File: src/rtl/udp_arb_pkg.sv
// Shared definitions for the UDP TX frame arbiter: FSM state encoding and source ids.
package udp_arb_pkg;

  typedef enum logic [1:0] {
    ST_IDLE = 2'd0,
    ST_REQ  = 2'd1,
    ST_XFER = 2'd2,
    ST_GAP  = 2'd3
  } arb_state_t;

  localparam logic SRC_IMG = 1'b0;
  localparam logic SRC_CMD = 1'b1;

endpackage

File: src/rtl/udp_tx_arbiter.sv
// Frame-locked arbiter sharing one UDP TX application port between an image streamer (s0) and a
// command sender (s1). Optional no-progress watchdog is enabled by defining UDP_ARB_TIMEOUT_EN.
module udp_tx_arbiter
  import udp_arb_pkg::*;
#(
  parameter int IFG_CYCLES  = 16,
  parameter int TIMEOUT_CYC = 4096,
  parameter int HI_PRIO_SRC = 1
) (
  input  logic        sys_clk,
  input  logic        rst_n,
  input  logic        s0_tx_req,
  input  logic [15:0] s0_tx_length,
  input  logic        s0_tx_valid,
  input  logic [7:0]  s0_tx_data,
  output logic        s0_grant,
  output logic        s0_tx_ack,
  output logic        s0_done,
  input  logic        s1_tx_req,
  input  logic [15:0] s1_tx_length,
  input  logic        s1_tx_valid,
  input  logic [7:0]  s1_tx_data,
  output logic        s1_grant,
  output logic        s1_tx_ack,
  output logic        s1_done,
  input  logic        udp_tx_ready,
  input  logic        app_tx_ack,
  output logic        app_tx_data_request,
  output logic        app_tx_data_valid,
  output logic [7:0]  app_tx_data,
  output logic [15:0] udp_data_length,
  output logic        arb_busy,
  output logic        arb_abort
);

`ifdef UDP_ARB_TIMEOUT_EN
  localparam logic WD_EN = 1'b1;
`else
  localparam logic WD_EN = 1'b0;
`endif

  localparam int   GAP_W  = $clog2(IFG_CYCLES + 1);
  localparam int   WD_W   = $clog2(TIMEOUT_CYC + 1);
  localparam logic HI_SRC = (HI_PRIO_SRC != 0) ? 1'b1 : 1'b0;

  arb_state_t        state;
  logic              src;
  logic              last_src;
  logic [15:0]       byte_cnt;
  logic [GAP_W-1:0]  gap_cnt;
  logic [WD_W-1:0]   wd_cnt;

  logic s0_ok, s1_ok, win;
  logic sel_req, sel_valid;
  logic [7:0] sel_data;
  logic in_frame, wd_kick, wd_fire, last_beat;

  // Source selection and payload mux; the ungranted source never reaches the UDP port
  assign sel_req   = src ? s1_tx_req   : s0_tx_req;
  assign sel_valid = src ? s1_tx_valid : s0_tx_valid;
  assign sel_data  = src ? s1_tx_data  : s0_tx_data;

  assign s0_ok = s0_tx_req && (s0_tx_length != 16'd0);
  assign s1_ok = s1_tx_req && (s1_tx_length != 16'd0);
  // Contested: high-priority source wins unless it took the previous grant
  assign win   = (s0_ok && s1_ok) ? ((last_src == HI_SRC) ? ~HI_SRC : HI_SRC) : s1_ok;

  assign in_frame  = (state == ST_REQ) || (state == ST_XFER);
  assign wd_kick   = !in_frame || ((state == ST_REQ) && app_tx_ack) ||
                     ((state == ST_XFER) && sel_valid);
  assign wd_fire   = WD_EN && !wd_kick && (wd_cnt == WD_W'(TIMEOUT_CYC - 1));
  assign last_beat = sel_valid && ((byte_cnt + 16'd1) == udp_data_length);

  assign app_tx_data_request = (state == ST_REQ) && udp_tx_ready;
  assign s0_tx_ack           = (state == ST_REQ) && (src == SRC_IMG) && sel_req && app_tx_ack;
  assign s1_tx_ack           = (state == ST_REQ) && (src == SRC_CMD) && sel_req && app_tx_ack;
  assign app_tx_data_valid   = (state == ST_XFER) && sel_valid;
  assign app_tx_data         = (state == ST_XFER) ? sel_data : 8'h00;
  assign arb_busy            = (state != ST_IDLE);

  always_ff @(posedge sys_clk) begin
    if (!rst_n) begin
      state           <= ST_IDLE;
      src             <= SRC_IMG;
      last_src        <= SRC_IMG;
      byte_cnt        <= '0;
      gap_cnt         <= '0;
      wd_cnt          <= '0;
      udp_data_length <= '0;
      s0_grant        <= 1'b0;
      s1_grant        <= 1'b0;
      s0_done         <= 1'b0;
      s1_done         <= 1'b0;
      arb_abort       <= 1'b0;
    end else begin
      s0_done   <= 1'b0;
      s1_done   <= 1'b0;
      arb_abort <= 1'b0;
      wd_cnt    <= wd_kick ? '0 : wd_cnt + 1'b1;

      case (state)
        ST_IDLE: begin
          byte_cnt <= '0;
          gap_cnt  <= '0;
          // Zero-length requests are acknowledged with done only, never granted
          if (s0_tx_req && (s0_tx_length == 16'd0) && !s0_done) s0_done <= 1'b1;
          if (s1_tx_req && (s1_tx_length == 16'd0) && !s1_done) s1_done <= 1'b1;
          if (s0_ok || s1_ok) begin
            state           <= ST_REQ;
            src             <= win;
            last_src        <= win;
            udp_data_length <= win ? s1_tx_length : s0_tx_length;
            s0_grant        <= ~win;
            s1_grant        <= win;
          end
        end

        ST_REQ: begin
          if (!sel_req) begin
            state    <= ST_IDLE;
            s0_grant <= 1'b0;
            s1_grant <= 1'b0;
          end else if (app_tx_ack) begin
            state    <= ST_XFER;
            byte_cnt <= '0;
          end else if (wd_fire) begin
            state     <= ST_GAP;
            arb_abort <= 1'b1;
            s0_done   <= ~src;
            s1_done   <= src;
            s0_grant  <= 1'b0;
            s1_grant  <= 1'b0;
          end
        end

        ST_XFER: begin
          if (last_beat || wd_fire) begin
            state     <= ST_GAP;
            arb_abort <= wd_fire;
            s0_done   <= ~src;
            s1_done   <= src;
            s0_grant  <= 1'b0;
            s1_grant  <= 1'b0;
          end else if (sel_valid) begin
            byte_cnt <= byte_cnt + 16'd1;
          end
        end

        ST_GAP: begin
          if (gap_cnt == GAP_W'(IFG_CYCLES - 1)) begin
            state   <= ST_IDLE;
            gap_cnt <= '0;
          end else begin
            gap_cnt <= gap_cnt + 1'b1;
          end
        end

        default: state <= ST_IDLE;
      endcase
    end
  end

endmodule

File: config.mk
export PLATFORM = ihp-sg13g2
export DESIGN_NAME = udp_tx_arbiter
export DESIGN_NICKNAME = d
export VERILOG_FILES = /design/src/rtl/udp_arb_pkg.sv /design/src/rtl/udp_tx_arbiter.sv
export SDC_FILE = /design/constraint.sdc
export NUM_CORES = 1
export LEC_CHECK = 0
export BUFFER_PORTS_ARGS = -buffer_cell sg13g2_buf_2
export CAP_MARGIN = 20
export CORE_ASPECT_RATIO = 0.7
export CORE_MARGIN = 18
export CORE_UTILIZATION = 24
export CTS_CLUSTER_DIAMETER = 80
export DETAILED_ROUTE_END_ITERATION = 12
export SYNTH_ARGS = -nofsm -noshare
export SYNTH_HDL_FRONTEND = slang
export SYNTH_SLANG_ARGS = --single-unit
File: constraint.sdc
create_clock -name sys_clk -period 3 [get_ports sys_clk]
set_input_delay 0.3 -clock sys_clk [delete_from_list [all_inputs] [get_ports sys_clk]]
set_output_delay 0.3 -clock sys_clk [all_outputs]
set_load 0.05 [all_outputs]
Yosys cells after proc, flatten, opt, wreduce, memory -nomap -nowiden
Cells that the tools add are included.
{"block": "op_classes", "n_addsub": 2, "eq_ne": 14, "n_mux": 32, "n_bitwise": 2, "reduce_logical": 31}
{"operator": "$mux 16", "count": 5}
{"operator": "$pmux 16 s3", "count": 1}
{"operator": "$logic_not 16->1", "count": 2}
{"operator": "$reduce_bool 16->1", "count": 2}
{"operator": "$add 16x1->16 const B", "count": 1}
{"operator": "$eq 16x16->1", "count": 1}
{"operator": "$logic_and 1x1->1", "count": 16}
{"operator": "$mux 8", "count": 2}
{"operator": "$ne 2x2->1 const B", "count": 8}
{"operator": "$mux 1", "count": 12}
{"operator": "$mux 2", "count": 5}
{"operator": "$pmux 5 s2", "count": 1}
{"operator": "$pmux 2 s4", "count": 1}
{"operator": "$reduce_and 4->1", "count": 2}
{"operator": "$pmux 1 s3", "count": 2}
{"operator": "$add 5x1->5 const B", "count": 1}
{"operator": "$eq 5x4->1 const B", "count": 1}
{"operator": "$mux 5", "count": 1}
{"operator": "$reduce_and 5->1", "count": 1}
{"operator": "$eq 2x2->1 const B", "count": 2}
{"operator": "$pmux 1 s2", "count": 2}
{"operator": "$reduce_bool 2->1", "count": 2}
{"operator": "$ne 3x3->1 const B", "count": 1}
{"operator": "$reduce_bool 3->1", "count": 1}
{"operator": "6 further kinds", "count": 8}
{"block": "totals", "regBits": 44, "input_bits": 56, "output_inout_bits": 34, "wordCells": 90}

Longest topological paths before layout
Gate-level depths: netlist of run 1.
{"block": "logic_depth", "ltp_word": 7, "ltp_mapped": 12}

Least setup slack after synthesis of run 1
Ideal clock, no wire load.
{"block": "synth_timing", "path_kind": "flip-flop to flip-flop", "from": "reg byte_cnt[6]", "to": "reg byte_cnt[8]", "t_arrival_ps": 1489, "setup_slack_ps": 1384, "path_stages_with_launch": 13, "cell_sequence": "dfrbpq_1 buf_8 nand4_1 buf_4 or3_2 mux2_1 nor4_2 nand4_1 o21ai_1 buf_4 buf_16 o21ai_1 o21ai_1"}
{"block": "synth_between", "elab_chain_cells": 5, "elab_cells_between_ends": 8, "cone_classes": "add/sub (1); eq/ne (2); mux (3); reduce/logical (2)"}
{"item": "from (decl)", "line_no": "udp_tx_arbiter.sv:49", "rtl": "logic [15:0] byte_cnt;"}
{"item": "from (signal assigned)", "line_no": "udp_tx_arbiter.sv:145", "rtl": "byte_cnt <= byte_cnt + 16'd1;"}
{"item": "$add 16x1->16 *", "line_no": "udp_tx_arbiter.sv:72, udp_tx_arbiter.sv:145"}
{"item": "$eq 16x16->1", "line_no": "udp_tx_arbiter.sv:72", "rtl": "assign last_beat = sel_valid && ((byte_cnt + 16'd1) == udp_data_length);"}
{"item": "$logic_and 1x1->1", "line_no": "udp_tx_arbiter.sv:72"}
{"item": "$ne 2x2->1 (no line)"}
{"item": "$reduce_and 5->1 (no line)"}
Every way passes the cells marked *; elsewhere a longest branch is shown, timed or not. The select of a mux whose other input is x is not followed.
A chain may end at the register's enable or synchronous reset.

Worst setup path in the final report of run 1
{"block": "layout_timing", "from": "reg byte_cnt[0]", "to": "reg byte_cnt[1]"}
The elaborated chain is that of the path after synthesis.

==> results of run 1 <==
## kinds of logic after synthesis
group / count (synthesis)
AO/OA/AOI/OAI: 89
AND/OR/NAND/NOR: 203
multiplexers: 22
XOR/XNOR: 16
flip-flops: 44
other: 2
buffers and inverters: 54
## sequential cells by signal, indices dropped and copies added (netlist names)
name and count:
byte_cnt 16, udp_data_length 16, gap_cnt 5, state 2, last_src 1, s0_done 1
s0_grant 1, s1_done 1, s1_grant 1
## stage by stage
stage / hold slack, ps / util [%] / worst slack, ps / cells / area, sq um
2_1_floorplan: 259 / - / 1380 / 473 / 6380
3_3_place_gp: 276 / 28.2 / 693 / 548 / 6880
3_5_place_dp: 279 / 28.2 / 635 / 548 / 6880
4_1_cts: 287 / 29.2 / 622 / 561 / 7110
5_1_grt: 301 / 29.2 / 405 / 561 / 7110
6_report: 285 / 29.2 / 594 / 561 / 7110
## metal layers
metal	wire, um	global-route usage [%]
Metal5	0	0
Metal3	7410	9.63
Metal2	6630	10.3
Metal4	149	0
## layout by cell type (no fill, tap or decap)
| master | count |
|---|---|
| a21o_1 | 12 |
| a21oi_1 | 46 |
| a221oi_1 | 2 |
| a22oi_1 | 6 |
| and2_1 | 9 |
| and3_1 | 2 |
| and4_1 | 7 |
| buf_1 | 23 |
| buf_2 | 88 |
| buf_8 | 9 |
| dfrbpq_1 | 44 |
| inv_1 | 22 |
| mux2_1 | 22 |
| nand2_1 | 50 |
| nand2b_1 | 10 |
| nand3_1 | 11 |
| nand3b_1 | 3 |
| nand4_1 | 16 |
| nor2_1 | 43 |
| nor2_2 | 1 |
| nor2b_1 | 18 |
| nor3_1 | 9 |
| nor4_1 | 14 |
| nor4_2 | 2 |
| o21ai_1 | 23 |
| or2_1 | 5 |
| or3_2 | 1 |
| or4_1 | 2 |
| tiehi | 44 |
| tielo | 1 |
| xnor2_1 | 9 |
| xor2_1 | 7 |
## power by group
part / total [mW] / switching [mW] / internal (mW)
logic: 0.269 / 0.168 / 0.101
clock network: 0.385 / 0.160 / 0.224
registers: 0.851 / 0.0223 / 0.829
total: 1.51 / 0.350 / 1.15
## worst paths after layout
kind | cells after the start | endpoint
setup / recovery | 10 | byte_cnt[1]
hold reg to reg | 1 | gap_cnt[4]
hold / removal | 1 | gap_cnt[4]
setup reg to reg | 10 | byte_cnt[1]
## layout make-up
type | instances | area [sq um] | share of cell area, %
timing repair buffer | 111 | 965 | 13.6
clock buffer | 9 | 212 | 2.99
inverter | 18 | 98.0 | 1.38
sequential | 44 | 2160 | 30.3
multi-input combinational | 330 | 3330 | 46.8
tie | 45 | 327 | 4.59
clock inverter | 4 | 21.8 | 0.306
## worst max-delay path, stage by stage (launching register included)
cell and delay, ps:
dfrbpq_1 220, buf_1 170, nand4_1 380, or3_2 300
mux2_1 160, nor4_2 150, nand4_1 160, o21ai_1 330
buf_1 250, o21ai_1 110, o21ai_1 40
==> impl_metrics.py, run 1 <==
metrics = {
    "floorplanning": {
        "coreArea_sq_um": 24400,
        "taps": 0,
        "num_rows": 34,
        "start_util_pct": 24.9,
        "dieArea_sq_um": 38200,
        "die_w_um": 226,
        "die_h_um": 169,
        "pin_count": 90,
    },
    "power": {
        "p_leak_nw": 1100,
        "powerDensity_nw_per_um2": 212,
        "p_total_mw": 1.51,
        "ir_drop_mv": 3.32,
    },
    "cts": {
        "cts_buffer_depth": 2,
        "cts_root_buf": "buf_8",
        "insertion_delay_ps": 180,
        "tritoncts": "done",
        "clk_pin_slew_ps": 30,
        "numCtsBuffers": 9,
        "cts_hold_buffers": 0,
        "htreeDepth": 3,
        "cts_resized": 0,
        "cts.sinks": 44,
        "cts_setup_buffers": 0,
    },
    "route": {
        "antenna_left": 0,
        "drcViolationCount": 0,
        "wl_per_cell_um": 25.3,
        "first_pass_iters": 4,
        "vias": 3231,
        "totalWireLength_um": 14200,
        "drt_iter0_markers": 154,
        "viasPerCell": 5.76,
    },
    "timing": {
        "rsz0062_at_grt": "false",
        "fmax_ghz": 0.416,
        "period_needed_ps": 2410,
        "finalSetupTns_ps": 0,
        "period_share_pct": 80.2,
        "fin_skew_ps": 3.65,
        "slew_headroom_pct": 84.1,
        "drv_fanout": 0,
        "setup_viol_count_final": 0,
        "tightest_slew_ps": 399,
        "timing.final.hold_violations": 0,
        "report.final.slew_viol_count": 0,
    },
    "logic_synthesis": {
        "synth-simple-area-share_pct": 30.1,
        "syn_area_per_cell_sq_um": 14.1,
        "synth_mux_area_share_pct": 6.58,
        "synth.most_common_cell": "nand2_1",
        "netlist_area_sq_um": 6070,
        "synth_area_leaders": "dfrbpq_1 (36%), a21oi_1 (6.9%), mux2_1 (6.6%)",
        "synth_comb_area_leader": "simple AND/OR/NAND/NOR gates",
        "synth_xor_area_share_pct": 3.83,
        "synth_area_leader_cell": "dfrbpq_1",
        "synth_warnings": 1,
        "synth.top_cells.by_count": "nand2_1 (50), a21oi_1 (46), dfrbpq_1 (44)",
        "synth_ff_type": "dfrbpq_1",
        "synth_top_area_share_pct": 35.5,
        "ys_types": 34,
        "synth-seq-cells": 44,
        "seq_area_frac_synth_pct": 35.5,
        "synth-compound-area-share_pct": 14.4,
        "synthCells": 430,
    },
    "global_routing": {
        "grt_start_max_net_pins": 9,
        "grtUsageTotal_pct": 4.98,
        "grt_pass1_vias": 3386,
        "grt_pass1_wl_um": 21800,
        "grt-ovfl-total": 0,
        "antenna_found_initial": 0,
    },
    "setup_path": {
        "cp_data_arrival_time_ps": 2450,
        "cp-startpoint": "byte_cnt[0]",
        "required_ps": 3040,
        "path_class": "reg -> reg",
        "startpoint_type": "flop",
        "reg2reg_from": "byte_cnt[0]",
        "crit_fanout": 8,
        "critPathCaptureType": "flop",
        "regToRegSetupSlack_ps": 590,
    },
    "final_layout": {
        "syn2layout_area_growth_pct": 17.1,
        "drive_above_1_share_pct": 18.0,
        "insertedDiodeCount": 0,
        "fill_cells": 1666,
        "nNetsFinal": 615,
    },
    "status": {
        "outcome": "finished, final reports clean",
    },
    "placed_design": {
        "hpwl_um": 11900,
        "portBuffers": 88,
        "place_congestion": 0.590,
    },
    "job": {
        "max_cap_violations": 0,
    },
    "worst_hold_path": {
        "worstHoldStart": "gap_cnt[4]",
        "hp-class": "reg -> reg",
    },
}
No activity file was read; power rests on OpenSTA's default activity.
==> inputs of run 2 (changes only) <==
==> constraint.sdc (replaced) <==
create_clock -name sys_clk -period 2.47 [get_ports sys_clk]
set_input_delay 0.247 -clock sys_clk [delete_from_list [all_inputs] [get_ports sys_clk]]
set_output_delay 0.247 -clock sys_clk [all_outputs]
set_load 0.05 [all_outputs]
==> impl_metrics.py, run 2 (same netlist as run 1, synthesis figures left out) <==
metrics = {
    "route": {
        "antenna_left": 0,
        "wl_per_cell_um": 25.0,
        "drcViolationCount": 0,
        "drt-metal2-wl_um": 6470,
        "dr_wl_metal3_um": 7440,
        "wl_metal4_um": 186,
        "drt_iter0_markers": 232,
        "vias": 3255,
        "totalWireLength_um": 14100,
        "first_pass_iters": 4,
        "viasPerCell": 5.77,
    },
    "timing": {
        "period_needed_ps": 2180,
        "setup_ws_ps": 290,
        "tightest_slew_ps": 404,
        "setup_viol_count_final": 0,
        "drv_fanout": 0,
        "slew_headroom_pct": 83.9,
        "finalSetupTns_ps": 0,
        "rsz0062_at_grt": "false",
        "report.final.slew_viol_count": 0,
        "period_share_pct": 88.3,
        "fmax_ghz": 0.459,
        "fin_skew_ps": 2.28,
        "hold_slack_ps": 285,
        "timing.final.hold_violations": 0,
    },
    "floorplanning": {
        "start_util_pct": 24.9,
        "pin_count": 90,
        "die_w_um": 226,
        "taps": 0,
        "die_h_um": 169,
        "num_rows": 34,
        "coreArea_sq_um": 24400,
        "dieArea_sq_um": 38200,
    },
    "cts": {
        "htreeDepth": 3,
        "tritoncts": "done",
        "numCtsBuffers": 9,
        "cts_root_buf": "buf_8",
        "insertion_delay_ps": 180,
        "cts_buffer_depth": 2,
        "cts.sinks": 44,
        "clk_pin_slew_ps": 30,
        "cts_resized": 0,
        "cts_setup_buffers": 0,
        "cts_hold_buffers": 0,
    },
    "global_routing": {
        "metal3_usage_pct": 9.44,
        "gr-usage-metal4_pct": 0,
        "grt-ovfl-total": 0,
        "grt_pass1_vias": 3302,
        "grt_pass1_wl_um": 21500,
        "antenna_found_initial": 0,
        "gr-max-usage-layer": "Metal2",
        "gr-usage-metal2_pct": 10.4,
        "grt_start_max_net_pins": 9,
        "grtUsageTotal_pct": 4.94,
    },
    "setup_path": {
        "crit_family": "simple AND/OR/NAND/NOR gates",
        "critPathBufInv": 1,
        "slowest_delay_ps": 390,
        "cp_data_arrival_time_ps": 2230,
        "regToRegSetupSlack_ps": 290,
        "crit_path_cell_trace": "nand4_1 > nor3_1 > xnor2_1 > nor4_2 > nand4_1 > o21ai_1 > buf_1 > o21ai_1 > o21ai_1",
        "ff2ff_path_depth": 9,
        "crit_fanout": 8,
        "critPathCaptureType": "flop",
        "r2r_end": "byte_cnt[7]",
        "path_class": "reg -> reg",
        "cp_slowest_cell": "nand4_1",
        "reg2reg_from": "byte_cnt[1]",
        "required_ps": 2520,
        "cpMostUsedCell": "o21ai_1",
        "startpoint_type": "flop",
    },
    "job": {
        "max_cap_violations": 0,
    },
    "worst_hold_path": {
        "hp-class": "reg -> reg",
        "hold_end": "gap_cnt[4]",
        "worstHoldStart": "gap_cnt[4]",
        "whs_path_depth": 1,
    },
    "power": {
        "p_leak_nw": 1100,
        "powerDensity_nw_per_um2": 256,
        "ir_drop_mv": 20.1,
    },
    "final_layout": {
        "final_cell_mix": "buf_2 (88), nand2_1 (50), a21oi_1 (46)",
        "nNetsFinal": 618,
        "insertedDiodeCount": 0,
        "drive_above_1_share_pct": 17.9,
        "fill_cells": 1691,
        "post-route-util_pct": 29.3,
        "syn2layout_area_growth_pct": 17.5,
        "largest_registers": "byte_cnt x16, udp_data_length x16, gap_cnt x5",
        "final_common_cell": "buf_2",
        "final_cells": 564,
    },
    "placed_design": {
        "dp_slack_ps": 345,
        "dp_cells": 551,
        "portBuffers": 88,
        "place_congestion": 0.590,
        "hpwl_um": 11800,
    },
    "status": {
        "outcome": "finished, final reports clean",
    },
}
-- run 2: cell count changes in the layout (fill, tap and decap cells not counted) --
cell,before,now
buf_1,23,26
-- run 2: layout make-up --
cell class | count | area, sq um | area share, %
clock buffers | 9 | 212 | 2.98
flip-flops and latches | 44 | 2160 | 30.2
tie cells | 45 | 327 | 4.58
multi-input cells | 330 | 3330 | 46.7
clock inverters | 4 | 21.8 | 0.305
repair buffers | 114 | 987 | 13.8
inverters | 18 | 98.0 | 1.37
-- run 2: worst max path at each step --
stage	from	endpoint	slack, ps	cells past startpoint
after floorplan	byte_cnt[6]	byte_cnt[8]	850	12
after global placement	byte_cnt[1]	byte_cnt[1]	390	9
after detailed placement	byte_cnt[1]	byte_cnt[7]	350	9
after CTS	byte_cnt[1]	byte_cnt[7]	330	9
after global routing	byte_cnt[1]	byte_cnt[0]	150	9
final	byte_cnt[1]	byte_cnt[7]	290	9
-- run 2: power breakdown --
part	switching (mW)	total [mW]	internal, mW
logic	0.206	0.330	0.123
clock network	0.193	0.466	0.273
registers	0.0246	1.03	1.01
-- run 2: through the flow --
step | cell area, sq um | total power [mW]
2_1_floorplan | 6380 | 1.26
3_3_place_gp | 6900 | 1.37
3_5_place_dp | 6900 | 1.37
4_1_cts | 7130 | 1.83
5_1_grt | 7130 | 1.90
6_report | 7130 | 1.83
-- run 2: layer usage --
layer | share of wire [%] | up-vias
Metal5 | 0 | -
Metal4 | 1.3 | 0
Metal3 | 53 | 40
Metal2 | 46 | 1481
Metal1 | - | 1734
==> inputs of run 3 (changes only) <==
--- a/config.mk
+++ b/config.mk
@@ -9,9 +9,10 @@
 export CAP_MARGIN = 20
 export CORE_ASPECT_RATIO = 0.7
 export CORE_MARGIN = 18
-export CORE_UTILIZATION = 24
+export CORE_UTILIZATION = 56
 export CTS_CLUSTER_DIAMETER = 80
 export DETAILED_ROUTE_END_ITERATION = 12
+export PLACE_DENSITY = 0.83
 export SYNTH_ARGS = -nofsm -noshare
 export SYNTH_HDL_FRONTEND = slang
 export SYNTH_SLANG_ARGS = --single-unit
==> impl_metrics.py, run 3 (same netlist as run 1, synthesis figures left out) <==
metrics = {
    "final_layout": {
        "fin_area_sq_um": 7050,
        "fill_cells": 530,
        "nNetsFinal": 618,
        "multi_input_area_sq_um": 3330,
        "largest_registers": "byte_cnt x16, udp_data_length x16, gap_cnt x5",
        "drive_above_1_share_pct": 17.9,
        "insertedDiodeCount": 0,
        "final_cells": 564,
        "final_cell_mix": "buf_2 (88), nand2_1 (50), a21oi_1 (46)",
        "syn2layout_area_growth_pct": 16.1,
        "register_area_sq_um": 2160,
        "final_common_cell": "buf_2",
    },
    "worst_hold_path": {
        "whs_path_depth": 3,
        "hp-class": "in -> reg",
    },
    "timing": {
        "hold_slack_ps": 240,
        "report.final.slew_viol_count": 0,
        "setup_viol_count_final": 0,
        "rsz0062_at_grt": "false",
        "slew_headroom_pct": 84.3,
        "tightest_slew_ps": 394,
        "period_share_pct": 85.3,
        "timing.final.hold_violations": 0,
        "finalSetupTns_ps": 0,
        "fmax_ghz": 0.475,
        "drv_fanout": 0,
        "period_needed_ps": 2110,
        "fin_skew_ps": 6.08,
    },
    "route": {
        "wl_metal4_um": 422,
        "totalWireLength_um": 13600,
        "vias": 3368,
        "first_pass_iters": 4,
        "antenna_left": 0,
        "drt-metal2-wl_um": 6650,
        "drt_iter0_markers": 222,
        "top_layer_used": "Metal4",
        "viasPerCell": 5.97,
        "wl_per_cell_um": 24.1,
        "drcViolationCount": 0,
        "dr_wl_metal3_um": 6520,
    },
    "setup_path": {
        "regToRegSetupSlack_ps": 360,
        "required_ps": 2590,
        "cp-startpoint": "byte_cnt[5]",
        "ff2ff_path_depth": 9,
        "cp_slowest_cell": "nand4_1",
        "critPathBufInv": 1,
        "endpoint": "byte_cnt[3]",
        "path_class": "reg -> reg",
        "crit_path_cell_trace": "nand4_1 > nor3_1 > xnor2_1 > nor4_2 > nand4_1 > o21ai_1 > buf_1 > nand2b_1 > a21o_1",
        "reg2reg_from": "byte_cnt[5]",
        "critPathCaptureType": "flop",
        "crit_family": "simple AND/OR/NAND/NOR gates",
        "crit_fanout": 8,
        "cp.depth": 9,
        "r2r_end": "byte_cnt[3]",
        "startpoint_type": "flop",
        "cp_data_arrival_time_ps": 2220,
        "cpMostUsedCell": "nand4_1",
        "slowest_delay_ps": 390,
    },
    "floorplanning": {
        "start_util_pct": 58.9,
        "die_w_um": 160,
        "coreArea_sq_um": 10300,
        "dieArea_sq_um": 19800,
        "pin_count": 90,
        "taps": 0,
        "num_rows": 22,
        "die_h_um": 123,
    },
    "cts": {
        "cts_buffer_depth": 2,
        "htreeDepth": 3,
        "clk_pin_slew_ps": 50,
        "tritoncts": "done",
        "numCtsBuffers": 9,
        "insertion_delay_ps": 230,
        "cts_resized": 0,
        "cts_root_buf": "buf_4",
        "cts_hold_buffers": 0,
        "cts.sinks": 44,
        "cts_setup_buffers": 0,
    },
    "global_routing": {
        "grt_pass1_wl_um": 21500,
        "grt_start_max_net_pins": 9,
        "grt-ovfl-total": 0,
        "grtUsageTotal_pct": 9.29,
        "antenna_found_initial": 0,
        "grt_pass1_vias": 3470,
    },
    "power": {
        "powerDensity_nw_per_um2": 235,
        "ir_drop_mv": 4.53,
        "p_leak_nw": 233,
    },
    "status": {
        "outcome": "finished, final reports clean",
    },
    "job": {
        "max_cap_violations": 0,
    },
    "placed_design": {
        "portBuffers": 88,
        "place_congestion": 0.606,
        "dp_cells": 551,
        "hpwl_um": 11200,
        "dpl-instance-area_sq_um": 6900,
    },
}
==> run 3: cell count changes in the layout (fill, tap and decap cells not counted) <==
cell and change:
buf_4 +9, buf_8 -9
==> run 3: layer usage <==
metal	track usage (%)	up-vias
Metal5	0	-
Metal4	0	0
Metal3	16.1	95
Metal2	21.7	1542
Metal1	-	1731
==> run 3: how the worst min path moves through the flow <==
stage                from          to
6_report       app_tx_ack    state[1]
5_1_grt        app_tx_ack    state[1]
4_1_cts        app_tx_ack    state[1]
3_5_place_dp   gap_cnt[4]  gap_cnt[4]
3_3_place_gp   gap_cnt[4]  gap_cnt[4]
2_1_floorplan  gap_cnt[4]  gap_cnt[4]
==> run 3: cell type report <==
type,instances,share of cell area (%)
clock buffers,9,1.85
clock inverters,4,0.309
inverters,18,1.39
multi-input cells,330,47.2
flip-flops and latches,44,30.6
tie cells,45,4.63
repair buffers,114,14.0
==> run 3: worst register-to-register path, stage delays in order, from the launching register on <==
cell	delay (ps)
dfrbpq_1	270
nand4_1	390
nor3_1	310
xnor2_1	180
nor4_2	140
nand4_1	170
o21ai_1	140
buf_1	190
nand2b_1	110
a21o_1	100
==> run 3: metrics by stage <==
step           setup WS (ps)  utilization [%]  total power [mW]
6_report                 363             68.5              1.66
5_1_grt                  176             68.5              1.72
4_1_cts                  420             68.5              1.66
3_5_place_dp             440             67.0              1.36
3_3_place_gp             513             67.0              1.35
2_1_floorplan            854                -              1.26
==> run 3: report_power, final <==
part	switching, mW	total [mW]	internal [mW]
combinational	0.202	0.325	0.123
sequential	0.0260	1.03	1.00
clock	0.164	0.303	0.139
total	0.391	1.66	1.27
